### src/rtl/uart_cmd_ctrl_if.sv
// Byte-level link between the UART receiver/transmitter, the command controller and the watch datapath.
// The master modport is the controller side; the slave modport is the UART/datapath side.
interface uart_cmd_ctrl_if;
    logic [7:0] rx_data;
    logic       rx_done;
    logic       tx_busy;
    logic       tx_start;
    logic [7:0] tx_data;
    logic       btn_run;
    logic       btn_clear;
    logic       btn_mode;
    logic       run_state;
    logic       cmd_err;
    logic       overrun;

    modport master (
        input  rx_data, rx_done, tx_busy,
        output tx_start, tx_data, btn_run, btn_clear, btn_mode, run_state, cmd_err, overrun
    );

    modport slave (
        output rx_data, rx_done, tx_busy,
        input  tx_start, tx_data, btn_run, btn_clear, btn_mode, run_state, cmd_err, overrun
    );
endinterface

### src/rtl/uart_cmd_ctrl.sv
// Decodes received command bytes into one-cycle button pulses and echoes {byte|'?', LF} back out.
// Pulses one cycle after rx_done, first echo start one cycle later; one pending byte buffered, further bytes dropped with overrun.
module uart_cmd_ctrl #(
    parameter int ECHO_EN     = 1,
    parameter int ACK_TIMEOUT = 16
) (
    input  logic            clk,
    input  logic            reset,
    uart_cmd_ctrl_if.master bus
);
    typedef enum logic [2:0] {IDLE, DECODE, TX_START, TX_WAIT, TX_NEXT} state_t;

    localparam logic [7:0] CH_LF   = 8'h0A;
    localparam logic [7:0] CH_QM   = 8'h3F;
    localparam logic [4:0] TO_LAST = 5'(ACK_TIMEOUT - 1);

    state_t     state_q, state_d;
    logic [7:0] cmd_reg_q, cmd_reg_d;
    logic       cmd_bad_q, cmd_bad_d;
    logic [7:0] pend_q, pend_d;
    logic       pend_valid_q, pend_valid_d;
    logic       second_q, second_d;
    logic       seen_busy_q, seen_busy_d;
    logic [4:0] cnt_q, cnt_d;
    logic       tx_start_q, tx_start_d;
    logic [7:0] tx_data_q, tx_data_d;
    logic       btn_run_q, btn_run_d;
    logic       btn_clear_q, btn_clear_d;
    logic       btn_mode_q, btn_mode_d;
    logic       run_state_q, run_state_d;
    logic       cmd_err_q, cmd_err_d;
    logic       overrun_q, overrun_d;
    logic [7:0] pick;

    always_comb begin
        state_d      = state_q;
        cmd_reg_d    = cmd_reg_q;
        cmd_bad_d    = cmd_bad_q;
        pend_d       = pend_q;
        pend_valid_d = pend_valid_q;
        second_d     = second_q;
        seen_busy_d  = seen_busy_q;
        cnt_d        = cnt_q;
        tx_data_d    = tx_data_q;
        run_state_d  = run_state_q;
        tx_start_d   = 1'b0;
        btn_run_d    = 1'b0;
        btn_clear_d  = 1'b0;
        btn_mode_d   = 1'b0;
        cmd_err_d    = 1'b0;
        overrun_d    = 1'b0;
        pick         = pend_valid_q ? pend_q : bus.rx_data;

        if (state_q != IDLE && bus.rx_done) begin
            if (pend_valid_q) begin
                overrun_d = 1'b1;
            end else begin
                pend_d       = bus.rx_data;
                pend_valid_d = 1'b1;
            end
        end

        // tx_start is raised on the edge that enters TX_START so the request appears in that state's first cycle.
        unique case (state_q)
            IDLE: begin
                if (pend_valid_q || bus.rx_done) begin
                    cmd_reg_d    = pick;
                    cmd_bad_d    = 1'b0;
                    pend_valid_d = pend_valid_q && bus.rx_done;
                    if (pend_valid_q && bus.rx_done) pend_d = bus.rx_data;
                    state_d = DECODE;
                    case (pick)
                        8'h52, 8'h72: begin btn_run_d = 1'b1; run_state_d = !run_state_q; end
                        8'h43, 8'h63: begin btn_clear_d = 1'b1; run_state_d = 1'b0; end
                        8'h4D, 8'h6D: btn_mode_d = 1'b1;
                        default:      begin cmd_err_d = 1'b1; cmd_bad_d = 1'b1; end
                    endcase
                end
            end
            DECODE: begin
                if (ECHO_EN != 0) begin
                    state_d    = TX_START;
                    second_d   = 1'b0;
                    tx_data_d  = cmd_bad_q ? CH_QM : cmd_reg_q;
                    tx_start_d = !bus.tx_busy;
                end else begin
                    state_d = IDLE;
                end
            end
            TX_START: begin
                if (tx_start_q) begin
                    state_d     = TX_WAIT;
                    cnt_d       = 5'd0;
                    seen_busy_d = 1'b0;
                end else if (!bus.tx_busy) begin
                    tx_start_d = 1'b1;
                end
            end
            TX_WAIT: begin
                if (seen_busy_q) begin
                    if (!bus.tx_busy) state_d = TX_NEXT;
                end else if (bus.tx_busy) begin
                    seen_busy_d = 1'b1;
                end else if (cnt_q >= TO_LAST) begin
                    cmd_err_d = 1'b1;
                    state_d   = TX_NEXT;
                end else if (cnt_q != 5'h1F) begin
                    cnt_d = cnt_q + 5'd1;
                end
            end
            TX_NEXT: begin
                if (!second_q) begin
                    second_d   = 1'b1;
                    tx_data_d  = CH_LF;
                    state_d    = TX_START;
                    tx_start_d = !bus.tx_busy;
                end else begin
                    state_d = IDLE;
                end
            end
            default: state_d = IDLE;
        endcase
    end

    always_ff @(posedge clk or posedge reset) begin
        if (reset) begin
            state_q      <= IDLE;
            cmd_reg_q    <= 8'h00;
            cmd_bad_q    <= 1'b0;
            pend_q       <= 8'h00;
            pend_valid_q <= 1'b0;
            second_q     <= 1'b0;
            seen_busy_q  <= 1'b0;
            cnt_q        <= 5'd0;
            tx_start_q   <= 1'b0;
            tx_data_q    <= 8'h00;
            btn_run_q    <= 1'b0;
            btn_clear_q  <= 1'b0;
            btn_mode_q   <= 1'b0;
            run_state_q  <= 1'b0;
            cmd_err_q    <= 1'b0;
            overrun_q    <= 1'b0;
        end else begin
            state_q      <= state_d;
            cmd_reg_q    <= cmd_reg_d;
            cmd_bad_q    <= cmd_bad_d;
            pend_q       <= pend_d;
            pend_valid_q <= pend_valid_d;
            second_q     <= second_d;
            seen_busy_q  <= seen_busy_d;
            cnt_q        <= cnt_d;
            tx_start_q   <= tx_start_d;
            tx_data_q    <= tx_data_d;
            btn_run_q    <= btn_run_d;
            btn_clear_q  <= btn_clear_d;
            btn_mode_q   <= btn_mode_d;
            run_state_q  <= run_state_d;
            cmd_err_q    <= cmd_err_d;
            overrun_q    <= overrun_d;
        end
    end

    assign bus.tx_start  = tx_start_q;
    assign bus.tx_data   = tx_data_q;
    assign bus.btn_run   = btn_run_q;
    assign bus.btn_clear = btn_clear_q;
    assign bus.btn_mode  = btn_mode_q;
    assign bus.run_state = run_state_q;
    assign bus.cmd_err   = cmd_err_q;
    assign bus.overrun   = overrun_q;
endmodule

### src/flat_wrapper.sv
// flat-port wrapper written by rule: the top's interface ports become plain ports
module uart_cmd_ctrl_flat 
#(
    parameter int ECHO_EN     = 1,
    parameter int ACK_TIMEOUT = 16
)
  (clk, reset, bus_rx_data, bus_rx_done, bus_tx_busy, bus_tx_start, bus_tx_data, bus_btn_run, bus_btn_clear, bus_btn_mode, bus_run_state, bus_cmd_err, bus_overrun);
  uart_cmd_ctrl_if bus_i ();
  input  logic clk;
  input  logic reset;
  input wire logic [$bits(bus_i.rx_data)-1:0] bus_rx_data;
  input wire logic [$bits(bus_i.rx_done)-1:0] bus_rx_done;
  input wire logic [$bits(bus_i.tx_busy)-1:0] bus_tx_busy;
  output wire logic [$bits(bus_i.tx_start)-1:0] bus_tx_start;
  output wire logic [$bits(bus_i.tx_data)-1:0] bus_tx_data;
  output wire logic [$bits(bus_i.btn_run)-1:0] bus_btn_run;
  output wire logic [$bits(bus_i.btn_clear)-1:0] bus_btn_clear;
  output wire logic [$bits(bus_i.btn_mode)-1:0] bus_btn_mode;
  output wire logic [$bits(bus_i.run_state)-1:0] bus_run_state;
  output wire logic [$bits(bus_i.cmd_err)-1:0] bus_cmd_err;
  output wire logic [$bits(bus_i.overrun)-1:0] bus_overrun;
  assign bus_i.rx_data = bus_rx_data;
  assign bus_i.rx_done = bus_rx_done;
  assign bus_i.tx_busy = bus_tx_busy;
  assign bus_tx_start = bus_i.tx_start;
  assign bus_tx_data = bus_i.tx_data;
  assign bus_btn_run = bus_i.btn_run;
  assign bus_btn_clear = bus_i.btn_clear;
  assign bus_btn_mode = bus_i.btn_mode;
  assign bus_run_state = bus_i.run_state;
  assign bus_cmd_err = bus_i.cmd_err;
  assign bus_overrun = bus_i.overrun;
  uart_cmd_ctrl #(.ECHO_EN(ECHO_EN), .ACK_TIMEOUT(ACK_TIMEOUT)) u_core (.clk(clk), .reset(reset), .bus(bus_i));
endmodule
### config.mk
export PLATFORM = ihp-sg13g2
export DESIGN_NAME = uart_cmd_ctrl_flat
export DESIGN_NICKNAME = d
export VERILOG_FILES = /design/src/rtl/uart_cmd_ctrl_if.sv /design/src/rtl/uart_cmd_ctrl.sv /design/src/flat_wrapper.sv
export SDC_FILE = /design/constraint.sdc
export NUM_CORES = 1
export LEC_CHECK = 0
export ABC_CLOCK_PERIOD_IN_PS = 1700
export BUFFER_PORTS_ARGS = -buffer_cell sg13g2_buf_2
export CAP_MARGIN = 20
export CORE_UTILIZATION = 50
export DETAILED_ROUTE_END_ITERATION = 12
export PLACE_DENSITY_LB_ADDON = 0.2
export SETUP_SLACK_MARGIN = 0.05
export SKIP_LAST_GASP = 1
export SYNTH_ARGS = -nofsm -noshare
export SYNTH_HDL_FRONTEND = slang
export SYNTH_SLANG_ARGS = --single-unit
export TNS_END_PERCENT = 50
### constraint.sdc
create_clock -name clk -period 1.7 [get_ports clk]
set_input_delay 0.085 -clock clk [delete_from_list [all_inputs] [get_ports clk]]
set_output_delay 0.085 -clock clk [all_outputs]
set_load 0.01 [all_outputs]
==> summary.md, run 1 <==
| Metric | Value |
|---|---|
| Outcome | completed |
| Slew Viols, Final | 0 |
| Detailed Place HPWL | 4355 µm |
| N_taps | 0 |
| Most frequent cell after synthesis | dfrbpq_1 |
| Switching share of power | 27.47% |
| Drt first pass iters | 4 |
| Synth unique cells | 27 |
| Core ar. | 0.007185 mm² |
| CP Cell Sequence | nor3_2 > nor2b_2 > buf_1 > buf_1 > a21oi_1 |
| Metal3 WL | 2630 µm |
| Vias in the first global route | 1,584 |
| R2r endpoint | u_core.cmd_reg_q[6]$_DFFE_PP0P_ |
| Flop-to-flop setup slack | 0.50 ns |
| # Max-Cap Violations | 0 |
| Crit path launch | u_core.state_q[2]$_DFFE_PP0P_ |
| Die W | 121.7 µm |
| Routed Antenna Nets | 0 |
| WL per Instance | 20.80 µm |
| Metal2 wire length | 2975 µm |
| Drt via density | 5.767 |
| Inserted Clock Buffers | 9 |
| WP data arrival | 1.30 ns |
| Antenna diode count | 0 |
| Mux cell area share after synthesis | 3.380% |
| Syn Area/Cell | 16.93 µm² |
| Initial Util | 52.30% |
| Top cells by area, synth | dfrbpq_1 56%, nor2_1 6.0%, a21oi_1 5.6% |
| Unrepaired setup endpoints after global routing | no |
| Congestion Overflow GR | 0 |
| Register area share after synthesis | 56.06% |
| First-pass GRT wire length | 9100 µm |
| Final WL | 5616 µm |
| Simple-gate share of the synthesized area | 21.63% |
| Initial antenna violation count | 0 |
| Share of layout cells above drive strength 1 | 14.81% |
| Top-Level Pins | 27 |
| Hold WS | 0.05106 ns |
| Syn Inst Count | 222 |
| Post-CTS Setup Repair Bufs | 0 |
| Min-delay worst type | primary input to register |
| CTS Hold Buffers Added | 0 |
| Highest-delay cell along the critical path | dfrbpq_1 |
| Setup CP Type | register to register |
| Combinational share of power | 29.1% |
| Crit end category | register |
| Sw Pwr | 0.001006 W |
| Pleak | 207.5 nW |
| R2r startpoint | u_core.state_q[2]$_DFFE_PP0P_ |
| CP required | 1.80 ns |
| Max Clock Skew | 0.007353 ns |
| Fmax | 0.8316 GHz |
| DRC viols | 0 |
| WHS Path Cells | 3 |
| Part of the power in the clock network | 11.6% |
| Post-synth net total | 234 |
| CTS clk-pin slew, worst paths | 0.05 ns |
| Die Y | 121.7 µm |
| H-tree Lvls | 3 |
| Internal | 0.002655 W |
| Slew headroom | 89.09% |
| Synth-to-layout area growth | 11.20% |
| Num Clock Sinks | 43 |
| Final Hold Fails | 0 |
| Worst Setup Start Kind | register |
| Slew at the pin with the worst max-slew slack | 0.2736 ns |
| Clk root buf | buf_4 |
| Die area | 0.01481 mm² |
| Total GRT Usage | 5.695% |
| Hold Path Sink | u_core.bus.overrun$_DFF_PP0_ |
| Ys flop type | dfrbpq_1 |
| Rows | 22 |
| CTS resizes | 0 |
| Routability congestion estimate | 0.4628 |
| CP Max Fanout | 8 |
| Syn Std Cell Area | 0.003758 mm² |
| Largest family of logic cells by synthesized area | simple AND/OR/NAND/NOR gates |
| Pwr/cell area | 876.1 mW/mm² |
| Minimum clock period | 1.202 ns |
| Crit-path most repeated cell | buf_1 |
| CTS tree | done |
| Count of final setup violators | 0 |
| Fin util | 58.16% |
| Worst-Skew Late Latency | 0.23 ns |
| Max stage delay on crit path | 0.25 ns |
| R2r worst-path depth | 5 |
| Clock buffer depth | 2 |
| Synth top cells by count | 43 x dfrbpq_1, 31 x nor2_1, 23 x a21oi_1, 22 x o21ai_1, 21 x nand2_1 |
| Vias | 1,557 |
| Reg power frac | 59.3% |
| Largest net degree at the start of global routing | 9 |
| Buffers on Ports | 26 |
| Compound-cell area share of the yosys netlist | 14.10% |
| Tcrit/Tclk final | 70.74% |
| Hold path startpoint | bus_rx_done |
| Metal4 Wirelength | 11 µm |
| Nets | 279 |
| Setup TNS | 0 ns |
| Iter 0 DRT Violations | 54 |
| Xor-xnor portion of the synthesized cell area | 0.3863% |
| Cell taking the most area after synthesis | dfrbpq_1 |
| VDD IR max | 5185 µV |
| Number of synthesized register bits | 43 |
| Max-fanout violation count | 0 |
| Yosys Warn Count | 1 |
| Post-synth top area share | 56.06% |
## kinds of logic (layout without fill, tap and decap cells)
group                     count (synthesis)  in the layout
AOI/OAI and AO/OA                        55             55
xor gates and xnor gates                  1              1
buffers and inverters                    20             68
DFF                                      43             43
muxes                                     7              7
and+or+nand+nor                          96             96
## state kept, by name, indices dropped and copies added, names as in the netlist
signal	cells
u_core.bus.btn_clear	1
u_core.second_q	1
u_core.bus.overrun	1
u_core.cnt_q	5
u_core.bus.btn_mode	1
u_core.bus.run_state	1
u_core.seen_busy_q	1
u_core.bus.cmd_err	1
u_core.cmd_bad_q	1
u_core.state_q	3
u_core.cmd_reg_q	8
u_core.bus.tx_start	1
u_core.pend_q	8
u_core.bus.tx_data	8
u_core.pend_valid_q	1
u_core.bus.btn_run	1
## final cells by class
type	instances	area (µm²)
clock buffer	9	130.6
clock inverter	5	27.22
fill	394	3006
inverter	11	59.88
multi-input combinational	159	1484
sequential	43	2107
timing repair buffer	43	370.1
## metal layers
layer / global-route usage [%] / share of wire [%]
Metal4: 0 / 0.20
Metal3: 9.916 / 47
Metal2: 13.22 / 53
Metal5: 0 / 0
## power groups by stage
stage / logic [W] / clock network [W] / registers, W
after floorplan: 0.000822 / 0 / 0.00215
after global placement: 0.00105 / 0 / 0.00219
after detailed placement: 0.00106 / 0 / 0.00219
after CTS: 0.00107 / 0.000435 / 0.00218
after global routing: 0.00122 / 0.000474 / 0.00222
final: 0.00107 / 0.000423 / 0.00217
## metrics by stage
stage | worst slack, ns | cells | cell area, µm² | total power, W
4_1_cts | 0.4966 | 269 | 4162 | 0.003685
2_1_floorplan | 0.6306 | 222 | 3758 | 0.002973
6_report | 0.4975 | 270 | 4179 | 0.003661
3_5_place_dp | 0.5134 | 255 | 4004 | 0.003253
5_1_grt | 0.3611 | 270 | 4179 | 0.003909
3_3_place_gp | 0.5467 | 255 | 4004 | 0.003239
## cell usage in the layout (no fill, tap or decap), drive strengths merged, types with 5 or more instances in the layout
| cell | count |
|---|---|
| nor2 | 32 |
| nor2b | 15 |
| nand2 | 21 |
| mux2 | 7 |
| a21oi | 23 |
| buf | 51 |
| nand2b | 5 |
| nor3 | 5 |
| a22oi | 5 |
| o21ai | 22 |
| inv | 16 |
| dfrbpq | 43 |
## worst max-delay path: cells and delay by family, from the launching register on
family          cells  cell delay (ns)
simple gates        2             0.41
buf+inv             2             0.34
compound gates      1             0.08
flops               1             0.25
## worst max-delay path by stage
stage / endpoint / slack [ns] / cells past startpoint
floorplan: u_core.bus.run_state$_DFFE_PP0P_ / 0.63 / 6
global placement: u_core.pend_q[1]$_DFF_PP0_ / 0.55 / 5
detailed placement: u_core.cmd_reg_q[3]$_DFFE_PP0P_ / 0.51 / 5
CTS: u_core.pend_q[3]$_DFF_PP0_ / 0.50 / 5
global route: u_core.cmd_reg_q[0]$_DFFE_PP0P_ / 0.36 / 5
finish: u_core.cmd_reg_q[6]$_DFFE_PP0P_ / 0.50 / 5
(Power assumes the default switching activity.)
==> run 2: changes to the inputs <==
--- a/config.mk
+++ b/config.mk
@@ -5,7 +5,7 @@
 export SDC_FILE = /design/constraint.sdc
 export NUM_CORES = 1
 export LEC_CHECK = 0
-export ABC_CLOCK_PERIOD_IN_PS = 1700
+export ABC_CLOCK_PERIOD_IN_PS = 1100
 export BUFFER_PORTS_ARGS = -buffer_cell sg13g2_buf_2
 export CAP_MARGIN = 20
 export CORE_UTILIZATION = 50
==> constraint.sdc (replaced) <==
create_clock -name clk -period 1.1 [get_ports clk]
set_input_delay 0.055 -clock clk [delete_from_list [all_inputs] [get_ports clk]]
set_output_delay 0.055 -clock clk [all_outputs]
set_load 0.01 [all_outputs]
==> summary.md, run 2 (synthesized netlist as in run 1, its figures left out) <==
| Metric | Value |
|---|---|
| CP Cell Sequence | buf_1 > nor2b_1 > nand2_2 > a221oi_1 > buf_2 > buf_1 > and2_1 |
| Largest delay share family, worst path | buffers and inverters |
| Fmax | 0.9767 GHz |
| Worst Path Buf+Inv | 3 |
| Detailed Place HPWL | 4614 µm |
| N_taps | 0 |
| Worst Setup Start Kind | register |
| Minimum clock period | 1.024 ns |
| Area after DPL | 0.004130 mm² |
| Most frequent cells in the layout | 41 x dfrbpq_1, 38 x buf_2, 31 x nor2_1, 27 x buf_1, 23 x a21oi_1 |
| H-tree Lvls | 3 |
| Synth-to-layout area growth | 17.91% |
| Sw Pwr | 0.001648 W |
| Inserted Clock Buffers | 9 |
| Max-fanout violation count | 0 |
| Pre-CTS setup slack | 0.02910 ns |
| Vias | 1,680 |
| VDD IR max | 17,460 µV |
| Setup CP Type | register to register |
| Switching share of power | 27.68% |
| Final Instance Area | 0.004431 mm² |
| Drt first pass iters | 4 |
| Crit-path most repeated cell | buf_1 |
| Hold Path Sink | u_core.bus.overrun$_DFF_PP0_ |
| Nets | 304 |
| Slew at the pin with the worst max-slew slack | 0.2313 ns |
| Metal2 wire length | 3226 µm |
| R2r worst-path depth | 7 |
| Flop-to-flop setup slack | 0.08 ns |
| Unrepaired setup endpoints after global routing | yes |
| Largest net degree at the start of global routing | 9 |
| Tcrit/Tclk final | 93.08% |
| Sequential cell area | 0.002110 mm² |
| Slew Viols, Final | 0 |
| CP required | 1.22 ns |
| Routed Antenna Nets | 0 |
| Outcome | completed |
| Congestion Overflow GR | 0 |
| Num Clock Sinks | 43 |
| Part of the power in the clock network | 11.3% |
| Most common cell after layout, fill and taps aside | dfrbpq_1 |
| Count of final setup violators | 0 |
| WHS Path Cells | 3 |
| Vias in the first global route | 1,718 |
| Fill cells | 395 |
| Max stage delay on crit path | 0.21 ns |
| Final WL | 6086 µm |
| Slew headroom | 90.77% |
| Die area | 0.01481 mm² |
| Final WS setup | 0.07617 ns |
| Share of layout cells above drive strength 1 | 19.66% |
| Routability congestion estimate | 0.4669 |
| Total GRT Usage | 6.011% |
| Highest-delay cell along the critical path | dfrbpq_2 |
| First-pass GRT wire length | 9741 µm |
| Buffers on Ports | 26 |
| WP data arrival | 1.15 ns |
| Clock buffer depth | 2 |
| Die Y | 121.7 µm |
| CP Max Fanout | 5 |
| Multi-input gate area | 0.001499 mm² |
| Min-delay worst type | primary input to register |
| # Max-Cap Violations | 0 |
| Metal4 Wirelength | 34 µm |
| Die W | 121.7 µm |
| Top-Level Pins | 27 |
| R2r endpoint | u_core.bus.btn_mode$_DFF_PP0_ |
| Pleak | 193.4 nW |
| Metal3 WL | 2825 µm |
| Worst-Skew Late Latency | 0.24 ns |
| WL per Instance | 20.63 µm |
| Antenna diode count | 0 |
| Iter 0 DRT Violations | 76 |
| Rows | 22 |
| Core ar. | 0.007185 mm² |
| Max Clock Skew | 0.005492 ns |
| R2r startpoint | u_core.pend_valid_q$_DFF_PP0_ |
| Internal | 0.004306 W |
| CTS tree | done |
| Combinational share of power | 32.5% |
| CTS clk-pin slew, worst paths | 0.05 ns |
| Pwr/cell area | 1344 mW/mm² |
| Initial antenna violation count | 0 |
| Initial Util | 52.30% |
| Hold path startpoint | bus_rx_done |
| Clk root buf | buf_4 |
| Drt via density | 5.695 |
| Final Hold Fails | 0 |
| Reg power frac | 56.1% |
| Crit end category | register |
| DRC viols | 0 |
run 2: cell count changes in the layout (fill, tap and decap cells not counted), sizes merged:
cell,change
buf,+25
run 2: worst min-delay path, stage by stage:
cell and delay, ns:
buf_2 0.07, nand2_1 0.05, nor2_1 0.03
run 2: what timing repair did:
action / CTS / global route
setup buffers: 6 / 5
gates resized for setup: 1 / 9
pin swaps: 3 / 8
hold endpoints to repair: 1 / 0
setup endpoints to repair: 7 / 22
hold buffers: 1 / 0
run 2: worst max path at each step:
stage,startpoint,to,depth (start not counted)
floorplan,u_core.state_q[1]$_DFFE_PP0P_,u_core.bus.run_state$_DFFE_PP0P_,6
global placement,u_core.pend_valid_q$_DFF_PP0_,u_core.cmd_bad_q$_DFFE_PP0P_,5
detailed placement,u_core.pend_valid_q$_DFF_PP0_,u_core.cmd_bad_q$_DFFE_PP0P_,5
CTS,u_core.pend_valid_q$_DFF_PP0_,u_core.bus.run_state$_DFFE_PP0P_,7
global route,u_core.pend_valid_q$_DFF_PP0_,u_core.cmd_bad_q$_DFFE_PP0P_,6
finish,u_core.pend_valid_q$_DFF_PP0_,u_core.bus.btn_mode$_DFF_PP0_,7
run 2: area by class of cell:
| type | instances | share of cell area [%] |
|---|---|---|
| clock inverters | 5 | 0.6143 |
| repair buffers | 68 | 13.64 |
| clock buffers | 9 | 2.948 |
| flip-flops and latches | 43 | 47.63 |
| multi-input cells | 159 | 33.82 |
| inverters | 11 | 1.351 |
run 2: through the flow:
| stage | TNS, ns | power (W) | instances | hold WS, ns | utilization [%] |
|---|---|---|---|---|---|
| 2_1_floorplan | 0 | 0.004596 | 222 | 0.1077 | - |
| 6_report | 0 | 0.005955 | 295 | 0.008662 | 61.67 |
| 3_3_place_gp | 0 | 0.005153 | 269 | 0.2163 | 57.47 |
| 5_1_grt | -0.01048 | 0.006340 | 295 | 0.002949 | 61.67 |
| 3_5_place_dp | 0 | 0.005176 | 269 | 0.2202 | 57.47 |
| 4_1_cts | 0 | 0.005913 | 290 | 0.002069 | 60.76 |
run 2: power groups by stage:
stage	logic (W)	registers (W)	clock network (W)
2_1_floorplan	0.00127	0.00332	0
3_3_place_gp	0.00179	0.00336	0
5_1_grt	0.00219	0.00341	0.000744
6_report	0.00194	0.00334	0.000675
4_1_cts	0.00188	0.00334	0.000686
3_5_place_dp	0.00180	0.00337	0
run 2: routing by layer:
layer | track usage (%) | share of wire [%] | up-vias
Metal5 | 0 | 0 | -
Metal1 | - | - | 931
Metal3 | 9.618 | 46 | 8
Metal2 | 15.05 | 53 | 741
Metal4 | 0 | 0.56 | 0
==> run 3: changes to the inputs <==
--- a/config.mk
+++ b/config.mk
@@ -5,6 +5,7 @@
 export SDC_FILE = /design/constraint.sdc
 export NUM_CORES = 1
 export LEC_CHECK = 0
+export ABC_AREA = 1
 export ABC_CLOCK_PERIOD_IN_PS = 1100
 export BUFFER_PORTS_ARGS = -buffer_cell sg13g2_buf_2
 export CAP_MARGIN = 20
==> summary.md, run 3 <==
| Metric | Value |
|---|---|
| Outcome | completed |
| Top-Level Pins | 27 |
| Most frequent cell after synthesis | nand2_1 |
| Clock buffer depth | 2 |
| Syn Inst Count | 246 |
| VDD IR max | 9923 µV |
| Inserted Clock Buffers | 9 |
| Buffers on Ports | 26 |
| Sw Pwr | 0.001750 W |
| Switching share of power | 29.57% |
| Rows | 22 |
| Vias | 1,717 |
| H-tree Lvls | 3 |
| Initial antenna violation count | 0 |
| Reg power frac | 54.6% |
| Drt first pass iters | 4 |
| Most common cell after layout, fill and taps aside | inv_1 |
| Cell taking the most area after synthesis | dfrbpq_1 |
| Flop-to-flop setup slack | 0.08 ns |
| Register area share after synthesis | 55.64% |
| WHS Path Cells | 3 |
| Max Clock Skew | 0.006406 ns |
| Combinational share of power | 34.0% |
| Count of final setup violators | 0 |
| Syn Area/Cell | 15.39 µm² |
| Num Clock Sinks | 43 |
| Setup TNS | 0 ns |
| Pwr/cell area | 1333 mW/mm² |
| Yosys Warn Count | 1 |
| Internal | 0.004168 W |
| Iter 0 DRT Violations | 80 |
| Nets | 322 |
| Share of layout cells above drive strength 1 | 24.60% |
| Pleak | 194.1 nW |
| DRC viols | 0 |
| Congestion Overflow GR | 0 |
| R2r worst-path depth | 8 |
| Die W | 122.0 µm |
| Top cells by area, synth | dfrbpq_1 56%, nand2_1 9.2%, o21ai_1 6.5% |
| Tcrit/Tclk final | 92.89% |
| Crit end category | register |
| Worst Setup Start Kind | register |
| Unrepaired setup endpoints after global routing | yes |
| Final WL | 6022 µm |
| WP data arrival | 1.13 ns |
| Slew Viols, Final | 0 |
| CTS tree | done |
| Part of the power in the clock network | 11.4% |
| # Max-Cap Violations | 0 |
| Post-synth net total | 258 |
| Synth top cells by count | 48 x nand2_1, 43 x dfrbpq_1, 43 x inv_1, 27 x o21ai_1, 17 x nor2_1 |
| Pre-CTS setup slack | 0.02742 ns |
| CP required | 1.21 ns |
| Die area | 0.01489 mm² |
| Core ar. | 0.007185 mm² |
| Most frequent cells in the layout | 45 x inv_1, 41 x dfrbpq_1, 40 x nand2_1, 30 x buf_2, 27 x o21ai_1 |
| Post-synth top area share | 55.64% |
| Fin util | 61.79% |
| Largest net degree at the start of global routing | 9 |
| Syn Std Cell Area | 0.003787 mm² |
| Min-delay worst type | primary input to register |
| First-pass GRT wire length | 9993 µm |
| Total GRT Usage | 6.112% |
| Synth unique cells | 25 |
| Routed Antenna Nets | 0 |
| Clk root buf | buf_4 |
| Hold WS | 0.04705 ns |
| Synth-to-layout area growth | 17.25% |
| Minimum clock period | 1.022 ns |
| Slew headroom | 90.69% |
| Die Y | 122.0 µm |
| Worst-Skew Late Latency | 0.23 ns |
| Routability congestion estimate | 0.4765 |
| Antenna diode count | 0 |
| Initial Util | 52.70% |
| Ys flop type | dfrbpq_1 |
| N_taps | 0 |
| CTS clk-pin slew, worst paths | 0.05 ns |
| CP Max Fanout | 4 |
| Fmax | 0.9787 GHz |
| Drt via density | 5.486 |
| Final Hold Fails | 0 |
| Setup CP Type | register to register |
| Slew at the pin with the worst max-slew slack | 0.2334 ns |
| Vias in the first global route | 1,808 |
| Max-fanout violation count | 0 |
| Detailed Place HPWL | 4592 µm |
| WL per Instance | 19.24 µm |
| Number of synthesized register bits | 43 |
| Final WS setup | 0.07820 ns |
run 3: metal layers:
layer	global-route usage [%]	routed length [µm]
Metal5	0	5
Metal4	0	98
Metal3	10.15	2822
Metal2	14.82	3095
run 3: worst max-delay path: stages, from the launching register on:
cell and delay, ns:
dfrbpq_1 0.25, inv_4 0.05, nor2_2 0.06, nand2_1 0.08
inv_2 0.05, nand4_1 0.20, nand2_1 0.12, nand2_1 0.06
nand2_1 0.04
run 3: path summary, 6_finish.rpt:
| path | to | from |
|---|---|---|
| max | u_core.state_q[1]$_DFFE_PP0P_ | u_core.state_q[1]$_DFFE_PP0P_ |
| min reg2reg | u_core.bus.tx_data[7]$_DFFE_PP0P_ | u_core.cmd_reg_q[7]$_DFFE_PP0P_ |
| min in group asynchronous | u_core.pend_q[5]$_DFF_PP0_ | reset |
| min | u_core.pend_q[4]$_DFF_PP0_ | bus_rx_data[4] |
| max reg2reg | u_core.state_q[1]$_DFFE_PP0P_ | u_core.state_q[1]$_DFFE_PP0P_ |
| max in group asynchronous | u_core.bus.tx_data[7]$_DFFE_PP0P_ | reset |
run 3: cell families after synthesis:
family | share of synthesized area (%)
buf+inv | 8.338
simple gates | 22.19
flops | 55.64
mux | 0.5271
compound gates | 13.31
run 3: repair_timing:
action | 4_1_cts | 5_1_grt
setup endpoints to repair | 3 | 27
setup buffers | 0 | 6
hold buffers | 1 | 0
pin swaps | 0 | 4
resized for setup | 1 | 22
hold endpoints to repair | 1 | 0
cloned | 0 | 0
run 3: power groups by stage:
stage | Combinational (W) | Sequential (W) | Clock, W
floorplan | 0.00132 | 0.00325 | 0
global placement | 0.00183 | 0.00324 | 0
detailed placement | 0.00184 | 0.00326 | 0
CTS | 0.00186 | 0.00323 | 0.000692
global route | 0.00228 | 0.00329 | 0.000753
finish | 0.00201 | 0.00323 | 0.000676
run 3: layout make-up:
type / instances / area [µm²]
clock buffers: 9 / 130.6
repair buffers: 56 / 493.5
clock inverters: 5 / 27.22
inverters: 46 / 264.9
flip-flops and latches: 43 / 2110
multi-input cells: 154 / 1413
fillers: 388 / 2745
run 3: per-stage QoR:
step | cells | cell area [µm²] | total power, W
after floorplan | 246 | 3787 | 0.004569
after global placement | 292 | 4142 | 0.005068
after detailed placement | 292 | 4142 | 0.005099
after CTS | 307 | 4318 | 0.005784
after global routing | 313 | 4440 | 0.006324
final | 313 | 4440 | 0.005918
